<file path="config.mk">
export PLATFORM = ihp-sg13g2
export DESIGN_NAME = fifo_uart_serializer
export DESIGN_NICKNAME = d
export VERILOG_FILES = /design/src/rtl/fifo_uart_serializer_pkg.sv /design/src/rtl/fifo_uart_serializer_bit_timer.sv /design/src/rtl/fifo_uart_serializer.sv
export SDC_FILE = /design/constraint.sdc
export NUM_CORES = 1
export LEC_CHECK = 0
export ABC_AREA = 1
export BUFFER_PORTS_ARGS = -buffer_cell sg13g2_buf_2
export CORE_UTILIZATION = 50
export DETAILED_ROUTE_END_ITERATION = 6
export HOLD_SLACK_MARGIN = 0.1
export PLACE_DENSITY_LB_ADDON = 0.25
export SYNTH_ARGS = -nofsm -noshare
export SYNTH_HDL_FRONTEND = slang
export SYNTH_SLANG_ARGS = --single-unit
</file>
<file path="constraint.sdc">
create_clock -name clk -period 1.81 [get_ports clk]
set_clock_uncertainty 0.1 [all_clocks]
set_input_delay 0.181 -clock clk [delete_from_list [all_inputs] [get_ports clk]]
set_output_delay 0.181 -clock clk [all_outputs]
set_load 0.01 [all_outputs]
</file>
<file path="src/rtl/fifo_uart_serializer_pkg.sv">
// ---------------------------------------------------------------------------
// fifo_ser_pkg
// Shared types and constants for the FIFO-to-UART serializer.
//   ser_state_t    : drain/serialize FSM states
//   FRAME_BITS     : start + payload + stop bits for the default payload width
//   frame_bits()   : frame length in bits for an arbitrary payload width
//   cpb_legal()    : legality check for the clocks-per-bit parameter
// ---------------------------------------------------------------------------
package fifo_ser_pkg;

   typedef enum logic [2:0] {
      IDLE  = 3'd0,
      RD    = 3'd1,
      WAIT  = 3'd2,
      START = 3'd3,
      DATA  = 3'd4,
      STOP  = 3'd5
   } ser_state_t;

   localparam int DATA_WIDTH_DEFAULT = 8;
   localparam int FRAME_BITS         = DATA_WIDTH_DEFAULT + 2;

   // One start bit and one stop bit wrap the payload.
   function automatic int frame_bits(input int data_width);
      return data_width + 2;
   endfunction

   // A bit period shorter than one clock cannot be represented.
   function automatic bit cpb_legal(input int clks_per_bit);
      return (clks_per_bit >= 1);
   endfunction

endpackage

</file>
<file path="src/rtl/fifo_uart_serializer_bit_timer.sv">
// ---------------------------------------------------------------------------
// ser_bit_timer
// Bit-period timer. Counts 0..CLKS_PER_BIT-1 and flags the last cycle of
// each bit period; wraps on its own so consecutive bits need no re-arm.
//   clk      : system clock
//   rst      : synchronous active-high reset
//   clr      : restart the count at 0 on the next cycle (frame start)
//   bit_end  : high during the last clock of the current bit period
// ---------------------------------------------------------------------------
module ser_bit_timer #(
   parameter int CLKS_PER_BIT = 4
) (
   input  logic clk,
   input  logic rst,
   input  logic clr,
   output logic bit_end
);

   localparam int            CW   = $clog2(CLKS_PER_BIT + 1);
   localparam logic [CW-1:0] LAST = CW'(CLKS_PER_BIT - 1);

   logic [CW-1:0] cnt_r;
   logic [CW-1:0] cnt_next_s;
   logic          bit_end_r;

   // Next count: restart on clear, wrap after the last cycle of a bit.
   always_comb begin
      cnt_next_s = cnt_r;
      if (clr) begin
         cnt_next_s = {CW{1'b0}};
      end else if (cnt_r == LAST) begin
         cnt_next_s = {CW{1'b0}};
      end else begin
         cnt_next_s = cnt_r + CW'(1);
      end
   end

   // Count register; bit_end is registered from the next count so it is
   // aligned with the cycle in which the counter holds LAST.
   always_ff @(posedge clk) begin
      if (rst) begin
         cnt_r     <= {CW{1'b0}};
         bit_end_r <= 1'b0;
      end else begin
         cnt_r     <= cnt_next_s;
         bit_end_r <= (cnt_next_s == LAST);
      end
   end

   assign bit_end = bit_end_r;

endmodule

</file>
<file path="src/rtl/fifo_uart_serializer.sv">
// ---------------------------------------------------------------------------
// fifo_uart_serializer
// Drains bytes from a synchronous FIFO and sends each as a UART frame:
// start bit (0), DATA_WIDTH data bits LSB first, stop bit (1). tx idles high.
// A read is only issued from IDLE with the FIFO non-empty, so this side can
// never underrun the FIFO.
//   clk          : system clock
//   rst          : synchronous active-high reset
//   en           : drain enable, looked at only in IDLE
//   fifo_empty   : FIFO empty flag
//   fifo_re      : one-cycle FIFO read pulse per byte
//   fifo_rdata   : FIFO read data, valid the cycle after fifo_re
//   tx           : serial output
//   busy         : high from the read cycle through the end of the stop bit
//   frame_done   : one-cycle pulse after each completed frame
//   frame_count  : completed frames since reset, wraps
// ---------------------------------------------------------------------------
module fifo_uart_serializer
   import fifo_ser_pkg::*;
#(
   parameter int DATA_WIDTH   = 8,
   parameter int CLKS_PER_BIT = 4,
   parameter int CNT_WIDTH    = 16
) (
   input  logic                  clk,
   input  logic                  rst,
   input  logic                  en,
   input  logic                  fifo_empty,
   output logic                  fifo_re,
   input  logic [DATA_WIDTH-1:0] fifo_rdata,
   output logic                  tx,
   output logic                  busy,
   output logic                  frame_done,
   output logic [CNT_WIDTH-1:0]  frame_count
);

   if (!cpb_legal(CLKS_PER_BIT)) begin : g_cpb_illegal
      $error("fifo_uart_serializer: CLKS_PER_BIT must be 1 or more");
   end

   localparam int            IW       = $clog2(DATA_WIDTH + 1);
   localparam logic [IW-1:0] LAST_IDX = IW'(DATA_WIDTH - 1);

   ser_state_t            state_r;
   logic [DATA_WIDTH-1:0] shift_r;
   logic [DATA_WIDTH-1:0] shift_next_s;
   logic [IW-1:0]         bit_idx_r;
   logic                  tx_r;
   logic                  fifo_re_r;
   logic                  busy_r;
   logic                  frame_done_r;
   logic [CNT_WIDTH-1:0]  frame_count_r;
   logic                  timer_clr_s;
   logic                  bit_end_s;

   // Restart the bit timer on the WAIT->START edge so START gets a full period.
   always_comb begin
      timer_clr_s = 1'b0;
      if (state_r == WAIT) begin
         timer_clr_s = 1'b1;
      end else begin
         timer_clr_s = 1'b0;
      end
   end

   // Payload after dropping the bit just sent; its LSB is the next tx value.
   always_comb begin
      shift_next_s = shift_r >> 1;
   end

   ser_bit_timer #(
      .CLKS_PER_BIT (CLKS_PER_BIT)
   ) u_bit_timer (
      .clk     (clk),
      .rst     (rst),
      .clr     (timer_clr_s),
      .bit_end (bit_end_s)
   );

   // Drain/serialize FSM with registered outputs. tx is loaded on the edge
   // that enters each bit so it changes together with the state.
   always_ff @(posedge clk) begin
      if (rst) begin
         state_r       <= IDLE;
         shift_r       <= {DATA_WIDTH{1'b0}};
         bit_idx_r     <= {IW{1'b0}};
         tx_r          <= 1'b1;
         fifo_re_r     <= 1'b0;
         busy_r        <= 1'b0;
         frame_done_r  <= 1'b0;
         frame_count_r <= {CNT_WIDTH{1'b0}};
      end else begin
         fifo_re_r    <= 1'b0;
         frame_done_r <= 1'b0;
         case (state_r)
            IDLE: begin
               if (en && !fifo_empty) begin
                  state_r   <= RD;
                  fifo_re_r <= 1'b1;
                  busy_r    <= 1'b1;
               end
            end
            RD: begin
               state_r <= WAIT;
            end
            WAIT: begin
               shift_r   <= fifo_rdata;
               bit_idx_r <= {IW{1'b0}};
               tx_r      <= 1'b0;
               state_r   <= START;
            end
            START: begin
               if (bit_end_s) begin
                  tx_r    <= shift_r[0];
                  state_r <= DATA;
               end
            end
            DATA: begin
               if (bit_end_s) begin
                  if (bit_idx_r == LAST_IDX) begin
                     tx_r    <= 1'b1;
                     state_r <= STOP;
                  end else begin
                     shift_r   <= shift_next_s;
                     tx_r      <= shift_next_s[0];
                     bit_idx_r <= bit_idx_r + IW'(1);
                  end
               end
            end
            STOP: begin
               if (bit_end_s) begin
                  state_r       <= IDLE;
                  busy_r        <= 1'b0;
                  frame_done_r  <= 1'b1;
                  frame_count_r <= frame_count_r + CNT_WIDTH'(1);
               end
            end
            default: begin
               state_r <= IDLE;
               tx_r    <= 1'b1;
               busy_r  <= 1'b0;
            end
         endcase
      end
   end

   assign fifo_re     = fifo_re_r;
   assign tx          = tx_r;
   assign busy        = busy_r;
   assign frame_done  = frame_done_r;
   assign frame_count = frame_count_r;

endmodule

</file>
==> results.yml, run 1 <==
placed_design:
  dp_slack_ps: 143
  dp.cells: 287
  dpl_cell_area_sq_um: 3950
  dp_hpwl_microns: 4170
  gp_congestion: 0.458
  io_buffer_count: 31
cells_and_area:
  layout_commonest_cell: "tiehi"
  drive_gt1_share_pct: 16.3
  design_area_sq_um: 4340
  antenna_cells: 0
  final_util_pct: 67.0
  nNetsFinal: 332
  fin_cells: 319
  area_growth_syn_to_layout_pct: 29.2
  mostFrequentLayoutCells: "tiehi, dfrbpq_1, nor2_1"
global_routing:
  grt_pass1_wl_microns: 9090
  grt_overflow: 0
  grt_max_degree: 9
  grt_pass1_vias: 1629
  antenna_found_initial: 0
  globalRouteTotalUtil_pct: 5.94
pwr:
  peakVddDrop_v: 0.00363
  total_power_mw: 2.08
  power_density_nw_per_um2: 480
  p_leak_nw: 152
sta:
  relSlewSlack_pct: 93.1
  finalSetupTns_ps: 0
  final-setup-viol-count: 0
  tightestPinTransition_ps: 174
  max_freq_mhz: 591
  finalHoldViolations: 0
  finalCritPeriodShare_pct: 93.5
  worst_hold_slack_ps: 158
  period_needed_ps: 1690
  drv_fanout: 0
  slew_viol_final: 0
  finalWorstSetupSlack_ps: 118
routing:
  wl_per_cell_microns: 17.5
  drc: 0
  avgViaCountPerCell: 5.02
  drt-initial-drc-count: 56
  ant_nets: 0
  routed-via-count: 1600
  wl_microns: 5590
  drt_pre_antenna_iters: 4
logic_synthesis:
  synth.yosys.seq_area_share_pct: 56.9
  ys.warnings.count: 1
  syn-cell-area_sq_um: 3360
  yosysUniqueCellTypes: 23
  ys_seq_elements: 39
  syn_inst: 214
  avgSynthCellArea_sq_um: 15.7
critical_path:
  path_depth: 11
  path_max_fanout: 5
  path_class: "reg -> reg"
  cp-start-kind: "register"
  worstPathRequired_ps: 1810
  endpoint_kind: "register"
  crit_buf_inv: 2
  rr_worst_depth: 11
  cp.arrival_ps: 1690
  critPathTopFamily: "simple AND/OR/NAND/NOR gates"
  worst_path_largest_cell_delay_ps: 210
  path_cells: "inv_2 > nand3_1 > nor2_2 > nand3_1 > nor3_2 > nand4_1 > nor3_2 > buf_2 > and2_1 > nor2_1 > nor2_1"
  crit_slowest_cell: "dfrbpq_2"
floorplanning:
  die_h_microns: 117
  nWellTaps: 0
  start_util_pct: 51.9
  dieArea_sq_um: 13700
  rows: 21
  core_sq_um: 6480
  ioPinCount: 32
  die_w_microns: 117
min_path:
  hp-class: "in -> reg"
  whs_path_depth: 5
cts:
  ctsLongestPathBuffers: 2
  cts.sinks: 39
  cts_tree: "done"
  clock-root-buffer: "buf_4"
  worstSkewPairLatency_ps: 220
  cts.clk_slew.worst_paths_ps: 40
  clock_tree.htree_level_count: 3
  cts_made_buffers: 9
status:
  status: "finished clean"
run:
  drv_cap: 0
## path summary, 6_finish.rpt
kind | start | end | slack (ps)
worst min register to register | u_bit_timer.cnt_r[2]$_SDFF_PP0_ | u_bit_timer.bit_end$_SDFF_PP0_ | 160
worst max-delay path | state_r[1]$_SDFFE_PP0P_ | frame_count[14]$_SDFFE_PP0P_ | 120
worst max register to register | state_r[1]$_SDFFE_PP0P_ | frame_count[14]$_SDFFE_PP0P_ | 120
worst min-delay path | fifo_rdata[0] | shift_r[0]$_SDFFE_PP0P_ | 160
## flip-flops by register name (all words and copies together), names as in the netlist
register             flops
u_bit_timer.cnt_r        3
frame_done               1
bit_idx_r                4
frame_count             16
shift_r                  8
u_bit_timer.bit_end      1
state_r                  3
fifo_re                  1
busy                     1
tx                       1
## power breakdown
group	internal, mW	switching, mW
sequential	1.33	0.0370
clock	0.184	0.182
combinational	0.146	0.208
## logic make-up (layout without fill, tap and decap cells)
| family | count (synthesis) | count (layout) | synth area share (%) |
|---|---|---|---|
| and+or+nand+nor | 104 | 104 | 27.2 |
| other | 1 | 39 | 0.216 |
| buffers and inverters | 34 | 101 | 5.89 |
| DFF | 39 | 39 | 56.9 |
| AOI/OAI and AO/OA | 36 | 36 | 9.83 |
## synthesized netlist by cell type
cell type / instances / share of area (%)
nor2_1: 35 / 7.6
a22oi_1: 2 / 0.65
o21ai_1: 14 / 3.8
nor2b_1: 10 / 2.7
nand3b_1: 1 / 0.38
nand3_1: 6 / 1.6
inv_1: 27 / 4.4
nor3_2: 4 / 1.9
nand2b_2: 1 / 0.43
inv_2: 1 / 0.22
dfrbpq_1: 39 / 57
nand2_1: 13 / 2.8
buf_1: 6 / 1.3
nor2_2: 1 / 0.32
tiehi: 1 / 0.22
and3_1: 2 / 0.76
nand4_1: 2 / 0.65
nor4_1: 2 / 0.65
a21oi_1: 20 / 5.4
nor3_1: 20 / 5.4
nand2b_1: 3 / 0.81
nor2b_2: 1 / 0.38
and2_1: 3 / 0.81
## layer usage
layer	vias up	wire length [microns]	share of wire [%]	GRT usage, %
Metal1	903	-	-	-
Metal2	674	3250	58	16.2
Metal3	21	2220	40	8.60
Metal4	2	109	2.0	0
Metal5	-	11	0.20	0
## repair_timing
action,in CTS,in global routing
endpoints found under the setup margin,0,3
setup buffers,0,12
hold endpoints to repair,11,0
hold buffers,10,0
gates resized for setup,0,4
## layout make-up
| type | instances | area [sq um] |
|---|---|---|
| Sequential cell | 39 | 1910 |
| Clock inverter | 1 | 5.44 |
| Clock buffer | 9 | 131 |
| Tie cell | 39 | 283 |
| Fill cell | 330 | 2140 |
| Multi-Input combinational cell | 140 | 1250 |
| Timing Repair Buffer | 63 | 606 |
| Inverter | 28 | 154 |
## worst min-delay path, stage by stage
cell	delay [ps]
buf_2	60
nor2_1	70
o21ai_1	70
o21ai_1	50
nor2_1	30
Note: power is estimated with default switching activity, not from simulation.
==> run 2: changes to the inputs <==
- CELL_PAD_IN_SITES_DETAIL_PLACEMENT: unset -> 0
- CELL_PAD_IN_SITES_GLOBAL_PLACEMENT: unset -> 2
- CORE_ASPECT_RATIO: unset -> 1.75
- CORE_UTILIZATION: 50 -> 36
==> run 2 against run 1 <==
Routed wire length is 3.8% higher. Non-clock buffer count is 5 lower. Utilization fell by 20 points. Cell area decreased by 1.3%. First-iteration DRC count is the same. Sequential share of layout area rose by 0.48 points. Die area increased by 29%. Via count shrank 4.2%. Largest cell class unchanged.
==> results.yml, run 2 (synthesized netlist as in run 1, its figures left out) <==
status:
  status: "finished clean"
routing:
  routed-via-count: 1533
  drt-initial-drc-count: 56
  metal3_length_microns: 2160
  drc: 0
  wl_metal2_microns: 3590
  wl_per_cell_microns: 18.5
  avgViaCountPerCell: 4.88
  dr_wl_metal4_microns: 58
  wl_microns: 5800
  ant_nets: 0
  drt_pre_antenna_iters: 4
cts:
  cts_tree: "done"
  ctsLongestPathBuffers: 2
  cts.clk_slew.worst_paths_ps: 50
  clock_tree.htree_level_count: 3
  worstSkewPairLatency_ps: 230
  cts_made_buffers: 9
  cts.sinks: 39
  clock-root-buffer: "buf_4"
  cts_resized: 0
sta:
  slew_viol_final: 0
  final-setup-viol-count: 0
  finalCritPeriodShare_pct: 87.6
  tightestPinTransition_ps: 180
  drv_fanout: 0
  max_freq_mhz: 631
  relSlewSlack_pct: 92.8
  finalHoldViolations: 0
  period_needed_ps: 1590
  finalSetupTns_ps: 0
  finalWorstSetupSlack_ps: 224
  rsz0062_at_grt: "no"
floorplanning:
  core_sq_um: 9040
  nWellTaps: 0
  ioPinCount: 32
  rows: 33
  start_util_pct: 37.2
  die_w_microns: 108
  die_h_microns: 163
  dieArea_sq_um: 17600
pwr:
  power.share.clock_pct: 18.1
  p_sw_share_pct: 21.2
  p_comb_share_pct: 17.0
  peakVddDrop_v: 0.00335
  switchingPower_mw: 0.444
  power_density_nw_per_um2: 490
  p_leak_nw: 305
  seq_power_share_pct: 64.9
  p_int_mw: 1.66
cells_and_area:
  nNetsFinal: 327
  drive_gt1_share_pct: 15.3
  largest_reg_flops: 16
  area_growth_syn_to_layout_pct: 27.6
  multiInputGateArea_sq_um: 1240
  regArea_sq_um: 1910
  mostFrequentLayoutCells: "dfrbpq_1, tiehi, nor2_1"
  antenna_cells: 0
  fill_cells: 592
critical_path:
  crit_slowest_cell: "dfrbpq_1"
  path_class: "reg -> reg"
  path_max_fanout: 5
  cp.arrival_ps: 1590
  r2r_setup_slack_ps: 220
  cp-start-kind: "register"
  path_cells: "inv_2 > nand3_1 > nor2_2 > nand3_1 > nor3_2 > nand4_1 > nor3_2 > buf_1 > and2_1 > nor2_1 > nor3_2"
  critPathMostFrequentCell: "nor3_2"
  worst_path_largest_cell_delay_ps: 210
  worstPathRequired_ps: 1810
  endpoint_kind: "register"
run:
  drv_cap: 0
global_routing:
  grt_overflow: 0
  globalRouteTotalUtil_pct: 5.04
  grt_max_degree: 9
  grt_pass1_vias: 1585
  antenna_found_initial: 0
  grt_pass1_wl_microns: 9580
placed_design:
  dp_hpwl_microns: 4520
  dp_slack_ps: 185
  gp_congestion: 0.473
  io_buffer_count: 31
min_path:
  hp-class: "in -> reg"
==> run 2: cell count changes in the layout (fill, tap and decap cells not counted) <==
cell           change
nand2_1            +1
dfrbpq_1           +2
dfrbpq_2           -2
dlygate4sd3_1      -1
buf_2              -1
buf_1              -3
nand2_2            -1
==> run 2: layout make-up <==
type                    instances  share of cell area [%]
clock inverters                 1                   0.127
repair buffers                 58                    13.0
multi-input cells             140                    29.0
clock buffers                   9                    3.05
inverters                      28                    3.60
flip-flops and latches         39                    44.6
tie cells                      39                    6.60
==> run 2: power by group through the flow <==
stage	combinational [mW]	sequential, mW	clock, mW
after floorplan	0.242	1.37	0
after global placement	0.353	1.38	0
after detailed placement	0.348	1.38	0
after CTS	0.362	1.36	0.399
after global routing	0.412	1.37	0.428
final	0.357	1.36	0.380
==> run 2: per-layer routing <==
metal   vias to the layer above  share of wire (%)  track usage (%)
Metal4                        0                1.0                0
Metal2                      625                 62             15.3
Metal1                      897                  -                -
Metal5                        -                  0                0
Metal3                       11                 37             6.31
==> run 2: what timing repair did <==
item / CTS / global route
hold buffers: 9 / 0
setup endpoints to repair: 0 / 1
endpoints found under the hold margin: 8 / 0
setup buffers: 0 / 3
==> run 2: critical path: cells and delay by family (launching register included) <==
kind | cells | cell delay (ps)
flip-flops | 1 | 210
buffers and inverters | 2 | 160
AND/OR/NAND/NOR | 9 | 980
==> run 2: final timing paths <==
kind,start,endpoint,cells past startpoint
hold reg to reg,u_bit_timer.cnt_r[2]$_SDFF_PP0_,u_bit_timer.bit_end$_SDFF_PP0_,1
hold / removal,rst,frame_count[14]$_SDFFE_PP0P_,4
setup / recovery,state_r[1]$_SDFFE_PP0P_,frame_count[13]$_SDFFE_PP0P_,11
setup reg to reg,state_r[1]$_SDFFE_PP0P_,frame_count[13]$_SDFFE_PP0P_,11
==> run 2: per-stage QoR <==
stage	utilization [%]	cell area (sq um)	hold WS, ps	std cells	power [mW]
floorplan	-	3640	136	252	1.62
CTS	47.2	4270	130	311	2.12
global route	47.4	4290	134	314	2.21
finish	47.4	4290	132	314	2.10
global placement	44.0	3980	148	292	1.73
detailed placement	44.0	3980	148	292	1.73
